===== src/rtl/fp_sqrt_unit.sv =====
// ============================================================================
// fp_sqrt_unit : IEEE-754 single-precision square root, restoring recurrence.
// Optional denormal support via FP_SQRT_DENORM_EN (default: flush to zero).
// Revision: 1.0
// ============================================================================
`default_nettype none

module fp_sqrt_unit #(
    parameter  int OPCODE  = 3,
    localparam int LATENCY = 28
) (
    input  logic        clk,
    input  logic        rst,
    input  logic        reset_req,
    input  logic        clk_en,
    input  logic        start,
    input  logic [31:0] dataa,
    input  logic [31:0] datab,
    input  logic [7:0]  n,
    output logic        done,
    output logic [31:0] result
);

    localparam logic [7:0]  c_OPCODE    = 8'(OPCODE);
    // start, unpack, round and done edges bracket the iteration phase
    localparam logic [4:0]  c_ITER_LAST = 5'(LATENCY - 4);
    localparam logic [31:0] c_QNAN      = 32'h7FC0_0000;
    localparam logic [31:0] c_PINF      = 32'h7F80_0000;

    typedef enum logic [2:0] {IDLE, UNPACK, ITER, ROUND, DONE} state_t;

    state_t       r_state;
    logic [31:0]  r_a;
    logic [7:0]   r_n;
    logic [49:0]  r_rad;
    logic [27:0]  r_rem;
    logic [24:0]  r_root;
    logic [4:0]   r_cnt;
    logic [7:0]   r_exp;
    logic         r_special;
    logic [31:0]  r_spec_val;
    logic [31:0]  r_rounded;

    logic         w_unused;
    assign w_unused = ^{reset_req, datab};

    logic         w_sign;
    logic [7:0]   w_bexp;
    logic [22:0]  w_frac;
    assign w_sign = r_a[31];
    assign w_bexp = r_a[30:23];
    assign w_frac = r_a[22:0];

`ifdef FP_SQRT_DENORM_EN
    logic [4:0]   w_lzc;
    always_comb begin
        w_lzc = 5'd0;
        for (int i = 0; i < 23; i++) begin
            if (w_frac[i]) w_lzc = 5'(23 - i);
        end
    end
`endif

    logic [23:0]        w_mant;
    logic signed [9:0]  w_e;
    logic               w_is_special;
    logic [31:0]        w_spec_val;
    logic [49:0]        w_rad;

    always_comb begin
        w_mant       = {1'b1, w_frac};
        w_e          = $signed({2'b00, w_bexp}) - 10'sd127;
        w_is_special = 1'b1;
        w_spec_val   = c_QNAN;
        if (r_n != c_OPCODE) begin
            w_spec_val = c_QNAN;
        end else if (w_bexp == 8'hFF) begin
            w_spec_val = (w_frac == 23'd0 && !w_sign) ? c_PINF : c_QNAN;
        end else if (w_bexp == 8'h00 && w_frac == 23'd0) begin
            w_spec_val = {w_sign, 31'd0};
        end else if (w_bexp == 8'h00) begin
`ifdef FP_SQRT_DENORM_EN
            if (w_sign) begin
                w_spec_val = c_QNAN;
            end else begin
                w_is_special = 1'b0;
                w_mant       = {1'b0, w_frac} << w_lzc;
                w_e          = -10'sd126 - $signed({5'b00000, w_lzc});
            end
`else
            w_spec_val = {w_sign, 31'd0};
`endif
        end else if (w_sign) begin
            w_spec_val = c_QNAN;
        end else begin
            w_is_special = 1'b0;
        end
        // An odd exponent moves one factor of two into the radicand
        w_rad = w_e[0] ? {w_mant, 26'd0} : {1'b0, w_mant, 25'd0};
    end

    logic [27:0] w_rem_sh;
    logic [27:0] w_trial;
    logic [27:0] w_diff;
    logic        w_ge;
    assign w_rem_sh = {r_rem[25:0], r_rad[49:48]};
    assign w_trial  = {1'b0, r_root, 2'b01};
    assign w_ge     = (w_rem_sh >= w_trial);
    assign w_diff   = w_rem_sh - w_trial;

    // root[24:1] holds the significand, root[0] is the guard bit
    logic        w_up;
    logic [24:0] w_sum;
    logic        w_carry;
    logic [22:0] w_frac_out;
    logic [7:0]  w_exp_out;
    assign w_up       = r_root[0] & ((|r_rem) | r_root[1]);
    assign w_sum      = {1'b0, r_root[24:1]} + 25'(w_up);
    assign w_carry    = w_sum[24];
    assign w_frac_out = w_carry ? w_sum[23:1] : w_sum[22:0];
    assign w_exp_out  = r_exp + 8'(w_carry);

    always_ff @(posedge clk) begin
        if (rst) begin
            r_state    <= IDLE;
            done       <= 1'b0;
            result     <= 32'd0;
            r_a        <= 32'd0;
            r_n        <= 8'd0;
            r_rad      <= 50'd0;
            r_rem      <= 28'd0;
            r_root     <= 25'd0;
            r_cnt      <= 5'd0;
            r_exp      <= 8'd0;
            r_special  <= 1'b0;
            r_spec_val <= 32'd0;
            r_rounded  <= 32'd0;
        end else if (clk_en) begin
            done <= 1'b0;
            case (r_state)
                IDLE: begin
                    // the cycle showing done still belongs to the last operation
                    if (start && !done) begin
                        r_a     <= dataa;
                        r_n     <= n;
                        r_state <= UNPACK;
                    end
                end
                UNPACK: begin
                    r_rad      <= w_rad;
                    r_exp      <= 8'((w_e >>> 1) + 10'sd127);
                    r_special  <= w_is_special;
                    r_spec_val <= w_spec_val;
                    r_rem      <= 28'd0;
                    r_root     <= 25'd0;
                    r_cnt      <= 5'd0;
                    r_state    <= ITER;
                end
                ITER: begin
                    r_rad <= {r_rad[47:0], 2'b00};
                    if (w_ge) begin
                        r_rem  <= w_diff;
                        r_root <= {r_root[23:0], 1'b1};
                    end else begin
                        r_rem  <= w_rem_sh;
                        r_root <= {r_root[23:0], 1'b0};
                    end
                    if (r_cnt == c_ITER_LAST) begin
                        r_state <= ROUND;
                    end else begin
                        r_cnt <= r_cnt + 5'd1;
                    end
                end
                ROUND: begin
                    r_rounded <= r_special ? r_spec_val : {1'b0, w_exp_out, w_frac_out};
                    r_state   <= DONE;
                end
                DONE: begin
                    result  <= r_rounded;
                    done    <= 1'b1;
                    r_state <= IDLE;
                end
                default: r_state <= IDLE;
            endcase
        end
    end

endmodule

`default_nettype wire


===== config.mk =====
export PLATFORM = ihp-sg13g2
export DESIGN_NAME = fp_sqrt_unit
export DESIGN_NICKNAME = d
export VERILOG_FILES = /design/src/rtl/fp_sqrt_unit.sv
export SDC_FILE = /design/constraint.sdc
export NUM_CORES = 1
export LEC_CHECK = 0
export ABC_CLOCK_PERIOD_IN_PS = 3300
export BUFFER_PORTS_ARGS = -buffer_cell sg13g2_buf_2
export CAP_MARGIN = 0
export CORE_ASPECT_RATIO = 1.5
export CORE_MARGIN = 24
export CORE_UTILIZATION = 35
export DETAILED_ROUTE_END_ITERATION = 10
export PLACE_DENSITY = 0.58
export REMOVE_ABC_BUFFERS = 1
export SLEW_MARGIN = 20
export SYNTH_ARGS = -nofsm -noshare
export SYNTH_HDL_FRONTEND = slang
export SYNTH_SLANG_ARGS = --single-unit

===== constraint.sdc =====
create_clock -name clk -period 3.3 [get_ports clk]
set_input_delay 0.66 -clock clk [delete_from_list [all_inputs] [get_ports clk]]
set_output_delay 0.66 -clock clk [all_outputs]
set_load 0.05 [all_outputs]

Word-level counts from Yosys, hierarchy flattened
Index checks and enable logic that the tools add are counted.
{"block": "classes", "addsub": 6, "eq_ne": 10, "reduce_logical": 17, "bitwise": 2, "n_mux": 24, "order_cmp": 1}
{"op": "32-bit two-way mux", "n": 5}
{"op": "50-bit case mux with 2 select lines", "n": 1}
{"op": "28-bit case mux with 2 select lines", "n": 1}
{"op": "50-bit two-way mux", "n": 1}
{"op": "25-bit case mux with 2 select lines", "n": 1}
{"op": "23-bit two-way mux", "n": 2}
{"op": "28-bit by 27-bit greater-or-equal comparator with 1-bit output", "n": 1}
{"op": "28-bit two-way mux", "n": 1}
{"op": "28-bit OR reduction", "n": 1}
{"op": "28-bit by 27-bit subtractor with 28-bit output", "n": 1}
{"op": "24-bit by 1-bit adder with 25-bit output", "n": 1}
{"op": "23-bit logical NOT", "n": 1}
{"op": "3-bit case mux with 4 select lines", "n": 1}
{"op": "5-bit case mux with 2 select lines", "n": 1}
{"op": "3-bit AND reduction", "n": 3}
{"op": "8-bit by 7-bit subtractor with 9-bit output, second input constant", "n": 1}
{"op": "8-bit by 1-bit adder with 8-bit output", "n": 1}
{"op": "8-bit adder, second input constant", "n": 1}
{"op": "8-bit == test, second input constant", "n": 1}
{"op": "8-bit logical NOT", "n": 1}
{"op": "8-bit by 2-bit inequality test with 1-bit output, second input constant", "n": 1}
{"op": "2-bit AND reduction", "n": 4}
{"op": "1-bit two-way mux", "n": 7}
{"op": "3-bit by 2-bit == test with 1-bit output, second input constant", "n": 2}
{"op": "other kinds (13)", "n": 19}
{"block": "totals", "in_bits": 77, "elab_cells": 73, "regBits": 257, "out_inout_bits": 33}

Logic depth before layout (Yosys ltp)
Gate-level depths: netlist of the first run.
{"block": "depth", "word_depth": 6, "mapped_depth": 17, "depth_no_buf": 12}

Least setup slack after synthesis of the first run
Ideal clock, no wire load.
{"block": "synth_timing", "path_kind": "register to register", "start": "register r_rem[16]", "end": "register r_rounded[30]", "path_slack_ns": 1.047, "n_path_buf": 1, "t_required_ns": 3.181, "arrival_time_ns": 2.134, "synth_period_minus_slack_ns": 2.253, "setup_time_ns": 0.119, "stages_incl_launch_ff": 14, "cell_sequence": "dfrbpq_1 -> buf_16 -> nor4_2 -> and4_1 -> a21oi_2 -> nand4_1 -> nor4_2 -> and4_2 -> nand4_1 -> nor4_2 -> nand4_1 -> o21ai_1 -> nand3_1 -> a21o_1"}
{"block": "synth_between", "elab_chain_len": 6}
{"item": "from (decl)", "line": "36", "rtl": "logic [27:0] r_rem;"}
{"item": "from (signal assigned)", "line": "162", "rtl": "r_rem <= w_diff;"}
{"item": "from (signal assigned)", "line": "165", "rtl": "r_rem <= w_rem_sh;"}
{"item": "28-bit OR reduction", "line": "117", "rtl": "assign w_up = r_root[0] & ((|r_rem) | r_root[1]);"}
{"item": "1-bit bitwise OR", "line": "117"}
{"item": "1-bit bitwise AND", "line": "117"}
{"item": "24-bit by 1-bit adder with 25-bit output", "line": "118", "rtl": "assign w_sum = {1'b0, r_root[24:1]} + 25'(w_up);"}
{"item": "8-bit by 1-bit adder with 8-bit output", "line": "121", "rtl": "assign w_exp_out = r_exp + 8'(w_carry);"}
{"item": "32-bit two-way mux", "line": "175", "rtl": "r_rounded <= r_special ? r_spec_val : {1'b0, w_exp_out, w_frac_out};"}
{"item": "to (signal assigned)", "line": "175"}
{"item": "to (decl)", "line": "42", "rtl": "logic [31:0] r_rounded;"}
Every way passes these cells.
A chain may end at the register's enable or synchronous reset.

Worst setup path after layout of the first run
{"block": "layout_timing", "start": "register r_rem[5]", "end": "register r_rem[10]"}
{"block": "layout_between", "elab_chain_len": 3, "word_cells_on_any_way": 4, "classes_between": "add/sub (1); order compare (1); mux (2)"}
{"item": "28-bit by 27-bit subtractor with 28-bit output or 28-bit by 27-bit greater-or-equal comparator with 1-bit output (tied branches)", "line": "109, 108"}
{"item": "28-bit two-way mux (*)", "line": "161", "rtl": "if (w_ge) begin"}
{"item": "28-bit case mux with 2 select lines (*)", "line": "140", "rtl": "case (r_state)"}
Every way passes the cells marked *; elsewhere a longest branch is shown, timed or not.

==> flow_summary.yaml, run 1 <==
cells_and_area:
  layout_commonest_cell: "nand2_1"
  final_area_mm2: 0.0243
  areaGrowthSynthToFinish_pct: 14.8
  diodes: 0
  nets: 1753
  layout_common_cells: "226 x nand2_1, 203 x dfrbpq_1, 203 x tiehi"
  drive_gt1_share_pct: 7.39
logic_synthesis:
  yosys.area.top_type: "dfrbpq_1"
  ys.warnings.count: 1
  synth_top_area_share_pct: 47.0
  synth_cell_type_count: 37
  avgSynthCellArea_um2: 15.4
  syn-cell-area_mm2: 0.0211
  synthCells: 1375
  synth_compound_area_share_pct: 15.3
  synthMuxAreaShare_pct: 0.172
  synthXorXnorAreaFrac_pct: 5.70
  synthTopCellsByArea: "dfrbpq_1 47%, nand2_1 7.8%, a21oi_1 6.9%, nor2_1 4.6%, xnor2_1 3.4%"
  yosys.area_share.simple_pct: 23.9
  seq_area_frac_synth_pct: 47.0
  yosys_register_bits: 203
  synth_comb_area_leader: "simple AND/OR/NAND/NOR gates"
run_status:
  status: "complete, no violations"
timing:
  fin_crit_sh_pct: 87.7
  drv_fanout: 0
  tns_ns: 0
  timing.fmax_mhz: 346
  hold_violations: 0
  finalSetupViolations: 0
  slew_violations: 0
  slew_headroom_pct: 83.8
  grt_setup_unrepaired: "false"
  clock_skew_ns: 0.00475
  post-route-min-period_ns: 2.89
  worst_pin_slew_ns: 0.407
global_route:
  antenna_found_initial: 0
  track_usage_pct: 5.86
  grt_pass1_vias: 9775
  grt.overflow.total: 0
  grt_pass1_wl_mm: 61.9
  grt_max_degree: 9
route:
  dr.pass1.iters: 4
  vias_per_cell: 5.78
  wl_per_cell_um: 23.1
  ant_nets: 0
  routed_wl_mm: 38.7
  drt_iter0_drc: 497
  vias: 9685
  drc: 0
clock_tree:
  cts_hold_buf: 0
  cts_resized: 0
  cts_buffers: 31
  clk_pin_slew_ns: 0.03
  cts.path.max_buffers: 3
  h-tree-depth: 2
  clock-root-buffer: "buf_16"
  cts_sinks: 203
  cts_tree: "built"
  cts_setup_buffers: 0
  clock_latency_ns: 0.25
power_and_ir_drop:
  peakVddDrop_mv: 3.65
  power_leakage_nw: 2270
  powerDensity_mw_per_mm2: 249
critical_path:
  worstSetupEndpointType: "flip-flop"
  path_max_fanout: 8
  worstPathArrival_ns: 3.01
  worstSetupStartpointType: "flip-flop"
  crit_path_start: "r_rem[5]$_SDFFE_PP0P_"
  worstPathRequired_ns: 3.41
  crit_type: "flip-flop to flip-flop"
  regToRegStartpoint: "r_rem[5]$_SDFFE_PP0P_"
floorplan:
  n_tap_cell: 0
  start_util_pct: 35.7
  num_io_pins: 110
  fp.dieH_um: 349
  row_count: 78
  die_area_mm2: 0.0868
  core_region_area_mm2: 0.0592
  die_w_um: 249
placed_design:
  place_congestion: 0.493
  dp_hpwl_mm: 30.4
  io_buffers: 76
  placed_area_mm2: 0.0227
min_path:
  min_from: "r_rounded[18]$_SDFFE_PP0P_"
  min_path_type: "flip-flop to flip-flop"
job:
  drv_cap: 0
sequential cells by signal, summed over array words and instances (netlist names):
register / cells
r_state: 3
r_root: 25
r_cnt: 5
r_rem: 28
r_exp: 8
r_n: 8
r_spec_val: 3
r_a: 32
r_rounded: 32
done: 1
r_rad: 25
r_special: 1
result: 32
per-stage QoR:
step	utilization (%)	cells	total power (W)	setup WS [ns]	hold slack, ns
6_report	41.1	1677	0.00606	0.406	0.285
5_1_grt	41.1	1677	0.00623	0.0768	0.297
4_1_cts	41.1	1677	0.00609	0.380	0.286
3_5_place_dp	38.4	1643	0.00383	0.401	0.278
3_3_place_gp	38.4	1643	0.00383	0.426	0.271
2_1_floorplan	-	1442	0.00370	0.548	0.262
power by group:
part           switching (W)  internal, W  total [W]
clock               0.000753      0.00150    0.00225
sequential         0.0000234      0.00338    0.00341
combinational       0.000244     0.000156   0.000399
Yosys cell counts:
cell,number
nand2_1,226
a21oi_2,1
nand2b_1,32
nor3_2,2
a221oi_1,34
xnor2_1,50
o21ai_1,76
buf_4,9
and4_2,1
and4_1,11
a22oi_1,44
mux2_1,2
inv_1,33
dfrbpq_1,203
nor3_1,23
or4_1,2
buf_2,14
buf_8,15
nand3_1,23
nor4_2,7
nor4_1,11
and2_1,12
a21o_1,9
nor2b_1,43
inv_4,1
inv_2,1
nand4_1,42
a21oi_1,160
buf_16,4
and3_1,4
tiehi,1
nand3b_1,4
or3_1,6
buf_1,93
or2_1,8
xor2_1,33
nor2_1,135
metal layers:
layer	part of all wire, %	wire (um)	GRT usage [%]
Metal2	58	22600	16.0
Metal3	39	15300	8.21
Metal4	2.2	860	0
Metal5	0	0	0
critical path: stages (launching register included):
cell      delay, ns
dfrbpq_1       0.28
nor2b_1        0.11
nor3_1         0.18
nand4_1        0.21
a221oi_1       0.39
or4_1          0.17
a22oi_1        0.10
o21ai_1        0.22
a22oi_1        0.18
o21ai_1        0.15
buf_1          0.18
buf_1          0.21
nand4_1        0.16
xor2_1         0.13
o21ai_1        0.10
cell type report:
type | count | area [um^2]
clock buffers | 34 | 1540
fillers | 3740 | 34900
inverters | 35 | 198
multi-input cells | 1001 | 9530
flip-flops and latches | 203 | 9940
tie cells | 203 | 1470
repair buffers | 201 | 1600
kinds of logic (layout without fill, tap and decap cells):
group           after synthesis  after routing
buf+inv                     170            270
simple gates                592            592
flops                       203            203
other cells                   1            203
xor+xnor                     83             83
mux                           2              2
compound gates              324            324
worst paths after layout:
kind | end | slack [ns] | depth (start not counted)
setup / recovery | r_rem[10]$_SDFFE_PP0P_ | 0.41 | 14
hold / removal | r_rounded[18]$_SDFFE_PP0P_ | 0.29 | 2
setup reg to reg | r_rem[10]$_SDFFE_PP0P_ | 0.41 | 14
hold reg to reg | r_rounded[18]$_SDFFE_PP0P_ | 0.29 | 2
Note: power is estimated with default switching activity, not from simulation.
==> run 2, diff against run 1 <==
--- a/config.mk
+++ b/config.mk
@@ -5,6 +5,7 @@
 export SDC_FILE = /design/constraint.sdc
 export NUM_CORES = 1
 export LEC_CHECK = 0
+export ABC_AREA = 1
 export ABC_CLOCK_PERIOD_IN_PS = 3300
 export BUFFER_PORTS_ARGS = -buffer_cell sg13g2_buf_2
 export CAP_MARGIN = 0
@@ -12,7 +13,7 @@
 export CORE_MARGIN = 24
 export CORE_UTILIZATION = 35
 export DETAILED_ROUTE_END_ITERATION = 10
-export PLACE_DENSITY = 0.58
+export PLACE_DENSITY = 0.59
 export REMOVE_ABC_BUFFERS = 1
 export SLEW_MARGIN = 20
 export SYNTH_ARGS = -nofsm -noshare
==> run 2 against run 1 <==
Against the previous run: first-iteration DRC count fell by 7.2%; largest power group unchanged; critical path depth is 16 higher; highest routed layer unchanged; cell count is 2.0% higher; wire length shrank 6.6%; synthesized cell count grew 0.15%.
==> flow_summary.yaml, run 2 <==
logic_synthesis:
  yosys-top-cells-count: "242 x a21oi_1, 203 x dfrbpq_1, 172 x inv_1, 169 x nand2_1, 140 x o21ai_1"
  yosys_register_bits: 203
  avgSynthCellArea_um2: 14.5
  syn-cell-area_mm2: 0.0199
  synth_top_area_share_pct: 49.9
  synth_cell_type_count: 32
  seq_area_frac_synth_pct: 49.9
  synthMostInstantiatedCell: "a21oi_1"
  synthTopCellsByArea: "dfrbpq_1 50%, a21oi_1 11%, o21ai_1 6.4%, nand2_1 6.2%, inv_1 4.7%"
  ys.flop_type: "dfrbpq_1"
  ys.warnings.count: 1
  yosys.area.top_type: "dfrbpq_1"
  synthCells: 1377
cells_and_area:
  final_area_mm2: 0.0235
  layout_commonest_cell: "a21oi_1"
  top_regs: "r_a: 32 flops, r_rounded: 32 flops, result: 32 flops"
  drive_gt1_share_pct: 8.36
  areaGrowthSynthToFinish_pct: 18.2
  diodes: 0
  nets: 1786
  layout_common_cells: "242 x a21oi_1, 203 x dfrbpq_1, 203 x tiehi"
timing:
  clock_skew_ns: 0.00587
  post-route-min-period_ns: 2.85
  whs_ns: 0.281
  slew_headroom_pct: 83.8
  slew_violations: 0
  grt_setup_unrepaired: "false"
  timing.fmax_mhz: 351
  worst_pin_slew_ns: 0.407
  drv_fanout: 0
  hold_violations: 0
  fin_crit_sh_pct: 86.4
  finalSetupViolations: 0
clock_tree:
  cts_resized: 0
  cts_tree: "built"
  cts.path.max_buffers: 3
  cts_buffers: 31
  h-tree-depth: 2
  cts_setup_buffers: 0
  clk_pin_slew_ns: 0.02
  clock_latency_ns: 0.25
  cts_hold_buf: 0
  clock-root-buffer: "buf_16"
  cts_sinks: 203
power_and_ir_drop:
  powerDensity_mw_per_mm2: 272
  peakVddDrop_mv: 4.32
  power_leakage_nw: 2110
  p_total_w: 0.00639
route:
  wl_metal4_um: 885
  ant_nets: 0
  dr.pass1.iters: 5
  vias_per_cell: 5.51
  metal3WireLength_mm: 13.9
  wl_metal2_mm: 21.4
  drc: 0
  wl_per_cell_um: 21.2
  drt_iter0_drc: 461
  vias: 9416
  routed_wl_mm: 36.2
critical_path:
  worstSetupStartpointType: "flip-flop"
  path_max_fanout: 8
  worstPathArrival_ns: 2.98
  cpPeakStageDelay_ns: 0.22
  critical-path-top-delay-family: "simple AND/OR/NAND/NOR gates"
  crit_type: "flip-flop to flip-flop"
  crit_path_top_delay_cell: "dfrbpq_1"
  cp_common_cell: "nand2_1"
  worstPathRequired_ns: 3.43
  crit_buf_inv: 3
  worstSetupEndpointType: "flip-flop"
global_route:
  track_usage_pct: 5.75
  grt.overflow.total: 0
  antenna_found_initial: 0
  grt_max_degree: 9
  grt_pass1_vias: 9316
  grt_pass1_wl_mm: 57.7
placed_design:
  io_buffers: 76
  place_congestion: 0.491
  placed_area_mm2: 0.0220
  dp_hpwl_mm: 28.4
floorplan:
  num_io_pins: 110
  die_w_um: 243
  core_region_area_mm2: 0.0558
  die_area_mm2: 0.0826
  row_count: 76
  start_util_pct: 35.7
  n_tap_cell: 0
  fp.dieH_um: 340
job:
  drv_cap: 0
min_path:
  min_path_type: "flip-flop to flip-flop"
run_status:
  status: "complete, no violations"
## run 2: changes by cell type in the layout (fill, tap and decap cells not counted), sizes merged, moves of 12 or more
cell / previous run / this run
nand4: 42 / 12
o21ai: 76 / 140
nor4: 18 / 6
buf: 235 / 222
a221oi: 34 / 5
nand3: 23 / 49
and4: 12 / 0
nor2b: 43 / 14
a21oi: 161 / 244
nand2: 226 / 176
nand2b: 32 / 20
inv: 35 / 180
xnor2: 50 / 17
xor2: 33 / 8
## run 2: layout make-up
cell class                 instances  area [um^2]
sequential                       203         9940
fill                            3538        32300
inverter                         180         1020
clock buffer                      34         1540
timing repair buffer             188         1520
tie                              203         1470
multi-input combinational        902         8050
## run 2: report_power, final
| group | internal [W] | switching, W |
|---|---|---|
| logic | 0.000213 | 0.000432 |
| clock network | 0.00150 | 0.000747 |
| registers | 0.00346 | 0.0000435 |
| total | 0.00517 | 0.00122 |
## run 2: final timing paths
path	start	cells after the start	end	slack, ns
setup / recovery	r_root[0]$_SDFFE_PP0P_	30	r_rem[6]$_SDFFE_PP0P_	0.45
hold / removal	result[13]$_SDFFE_PP0P_	2	result[13]$_SDFFE_PP0P_	0.28
setup reg to reg	r_root[0]$_SDFFE_PP0P_	30	r_rem[6]$_SDFFE_PP0P_	0.45
hold reg to reg	result[13]$_SDFFE_PP0P_	2	result[13]$_SDFFE_PP0P_	0.28
## run 2: stage by stage
stage	TNS (ns)	utilization (%)	instances	setup WS (ns)
after global placement	0	39.4	1676	0.490
after CTS	0	42.1	1710	0.435
after detailed placement	0	39.4	1676	0.446
after floorplan	-14.05	-	1488	-0.624
after global routing	0	42.1	1710	0.0598
final	0	42.1	1710	0.449
## run 2: cells by family (layout without fill, tap and decap cells)
| family | after synthesis | in the layout | share of synthesized area, % |
|---|---|---|---|
| and+or+nand+nor | 437 | 437 | 17.9 |
| xor gates and xnor gates | 25 | 25 | 1.82 |
| buffers and inverters | 271 | 402 | 9.64 |
| DFF | 203 | 203 | 49.9 |
| other | 1 | 203 | 0.0364 |
| AOI/OAI and AO/OA | 440 | 440 | 20.7 |
## run 2: worst register-to-register path: cells and delay by family (launching register included)
kind | cells | stage delay (ns)
AOI/OAI and AO/OA | 3 | 0.21
buffers and inverters | 3 | 0.34
DFF | 1 | 0.22
and+or+nand+nor | 24 | 1.99
## run 2: routing by layer
layer | track usage [%] | vias to the layer above | part of all wire [%]
Metal1 | - | 5189 | -
Metal2 | 15.5 | 4061 | 59
Metal3 | 8.18 | 166 | 38
Metal4 | 0 | 0 | 2.4
Metal5 | 0 | - | 0
==> run 3, diff against run 2 <==
--- a/config.mk
+++ b/config.mk
@@ -6,7 +6,7 @@
 export NUM_CORES = 1
 export LEC_CHECK = 0
 export ABC_AREA = 1
-export ABC_CLOCK_PERIOD_IN_PS = 3300
+export ABC_CLOCK_PERIOD_IN_PS = 3010
 export BUFFER_PORTS_ARGS = -buffer_cell sg13g2_buf_2
 export CAP_MARGIN = 0
 export CORE_ASPECT_RATIO = 1.5
==> constraint.sdc (replaced) <==
create_clock -name clk -period 3.01 [get_ports clk]
set_input_delay 0.602 -clock clk [delete_from_list [all_inputs] [get_ports clk]]
set_output_delay 0.602 -clock clk [all_outputs]
set_load 0.05 [all_outputs]
==> run 3 against run 2 <==
Against the previous run: sequential share of layout area decreased by 0.30 points; register-to-register slack got worse by 0.08 ns; wire length is 0.54% lower; power increased by 11%; maximum frequency increased by 8.0%; flip-flop and latch count unchanged; via count shrank 0.14%.
==> flow_summary.yaml, run 3 (synthesized netlist as in run 2, its figures left out) <==
run_status:
  status: "complete, no violations"
power_and_ir_drop:
  powerDensity_mw_per_mm2: 299
  power_leakage_nw: 2090
  peakVddDrop_mv: 10.9
  p_total_w: 0.00709
global_route:
  antenna_found_initial: 0
  grt_pass1_wl_mm: 57.7
  grt_pass1_vias: 9354
  grt_max_degree: 9
  track_usage_pct: 5.70
  grt.overflow.total: 0
critical_path:
  regToRegStartpoint: "r_root[0]$_SDFFE_PP0P_"
  crit_type: "flip-flop to flip-flop"
  path_max_fanout: 8
  r2r_slack_ns: 0.37
  worstPathRequired_ns: 3.14
  crit_buf_inv: 3
  worstSetupEndpointType: "flip-flop"
  worstPathArrival_ns: 2.77
  cpPeakStageDelay_ns: 0.21
  cp_common_cell: "nand2_1"
  r2r_cells: 30
  crit_path_top_delay_cell: "dfrbpq_2"
  worstSetupStartpointType: "flip-flop"
  reg2reg_to: "r_rem[10]$_SDFFE_PP0P_"
  critical-path-top-delay-family: "simple AND/OR/NAND/NOR gates"
floorplan:
  start_util_pct: 35.7
  die_area_mm2: 0.0826
  core_region_area_mm2: 0.0558
  n_tap_cell: 0
  num_io_pins: 110
  fp.dieH_um: 340
  die_w_um: 243
  row_count: 76
timing:
  clock_skew_ns: 0.00546
  worst_pin_slew_ns: 0.544
  grt_setup_unrepaired: "false"
  fin_crit_sh_pct: 87.7
  hold_violations: 0
  slew_headroom_pct: 78.3
  slew_violations: 0
  timing.fmax_mhz: 379
  finalSetupViolations: 0
  drv_fanout: 0
  post-route-min-period_ns: 2.64
placed_design:
  place_congestion: 0.491
  io_buffers: 76
  dp_hpwl_mm: 28.4
cells_and_area:
  nets: 1799
  multi_input_area_mm2: 0.00806
  drive_gt1_share_pct: 9.05
  layout_common_cells: "242 x a21oi_1, 203 x tiehi, 200 x dfrbpq_1"
  layout_commonest_cell: "a21oi_1"
  top_regs: "r_a: 32 flops, r_rounded: 32 flops, result: 32 flops"
  areaGrowthSynthToFinish_pct: 19.1
  utilization_pct: 42.5
  fillCellCount: 3575
  seqCellArea_mm2: 0.00995
  diodes: 0
route:
  vias_per_cell: 5.46
  wl_per_cell_um: 20.9
  drc: 0
  dr.pass1.iters: 4
  drt_iter0_drc: 382
  ant_nets: 0
  routed_wl_mm: 36.0
  vias: 9403
clock_tree:
  clock-root-buffer: "buf_16"
  h-tree-depth: 2
  cts_tree: "built"
  cts_sinks: 203
  cts_buffers: 31
  clock_latency_ns: 0.25
  cts.path.max_buffers: 3
  clk_pin_slew_ns: 0.03
min_path:
  min_from: "result[18]$_SDFFE_PP0P_"
  holdPathStages: 2
  whs_endpoint: "result[18]$_SDFFE_PP0P_"
  min_path_type: "flip-flop to flip-flop"
job:
  drv_cap: 0
[run 3: changes by cell type in the layout (fill, tap and decap cells not counted)]
| cell | change |
|---|---|
| buf_1 | +6 |
| buf_2 | +3 |
| buf_8 | +4 |
| dfrbpq_1 | -3 |
| dfrbpq_2 | +3 |
| nand2_1 | -3 |
| nand2_2 | +3 |
[run 3: worst max-delay path by stage]
| stage | start | to | slack, ns | cells past startpoint |
|---|---|---|---|---|
| finish | r_root[0]$_SDFFE_PP0P_ | r_rem[10]$_SDFFE_PP0P_ | 0.37 | 30 |
| global route | r_rad[48]$_SDFFE_PP0P_ | r_rem[13]$_SDFFE_PP0P_ | 0.009 | 29 |
| CTS | r_root[0]$_SDFFE_PP0P_ | r_rem[13]$_SDFFE_PP0P_ | 0.14 | 30 |
| detailed placement | r_root[0]$_SDFFE_PP0P_ | r_rem[15]$_SDFFE_PP0P_ | 0.15 | 30 |
| global placement | r_root[0]$_SDFFE_PP0P_ | r_rem[15]$_SDFFE_PP0P_ | 0.24 | 30 |
| floorplan | clk_en | r_cnt[4]$_SDFFE_PP0P_ | -0.86 | 10 |
[run 3: what timing repair did]
action	CTS	global route
resized for setup	0	9
hold buffers	0	0
setup buffers	0	6
endpoints found under the setup margin	0	26
[run 3: area by class of cell]
| cell class | instances | share of cell area, % |
|---|---|---|
| inverters | 180 | 4.28 |
| clock buffers | 34 | 6.50 |
| repair buffers | 201 | 7.08 |
| flip-flops and latches | 203 | 42.0 |
| multi-input cells | 902 | 34.0 |
| tie cells | 203 | 6.21 |
[run 3: tightest hold or removal path, cell delays in order (launching register included)]
cell      delay (ns)
dfrbpq_1        0.17
inv_1           0.03
a21oi_1         0.05
[run 3: layer usage]
metal,wire [um],global-route usage (%),vias to the layer above,share of wire [%]
Metal5,0,0,-,0
Metal4,713,0.0311,0,2.0
Metal2,21500,15.5,4052,60
Metal1,-,-,5219,-
Metal3,13800,7.97,132,38
[run 3: where the power goes]
part | internal, W | total, W | switching, W
clock network | 0.00164 | 0.00245 | 0.000812
logic | 0.000306 | 0.000796 | 0.000489
registers | 0.00379 | 0.00384 | 0.0000473
[run 3: through the flow]
stage | std cells | cell area, um^2 | hold WS (ns) | setup WS (ns) | setup TNS, ns
finish | 1723 | 23700 | 0.282 | 0.369 | 0
global route | 1723 | 23700 | 0.301 | 0.00902 | 0
CTS | 1717 | 23600 | 0.287 | 0.139 | 0
detailed placement | 1683 | 22100 | 0.278 | 0.152 | 0
global placement | 1683 | 22100 | 0.276 | 0.241 | 0
floorplan | 1488 | 20500 | 0.267 | -0.856 | -21.01
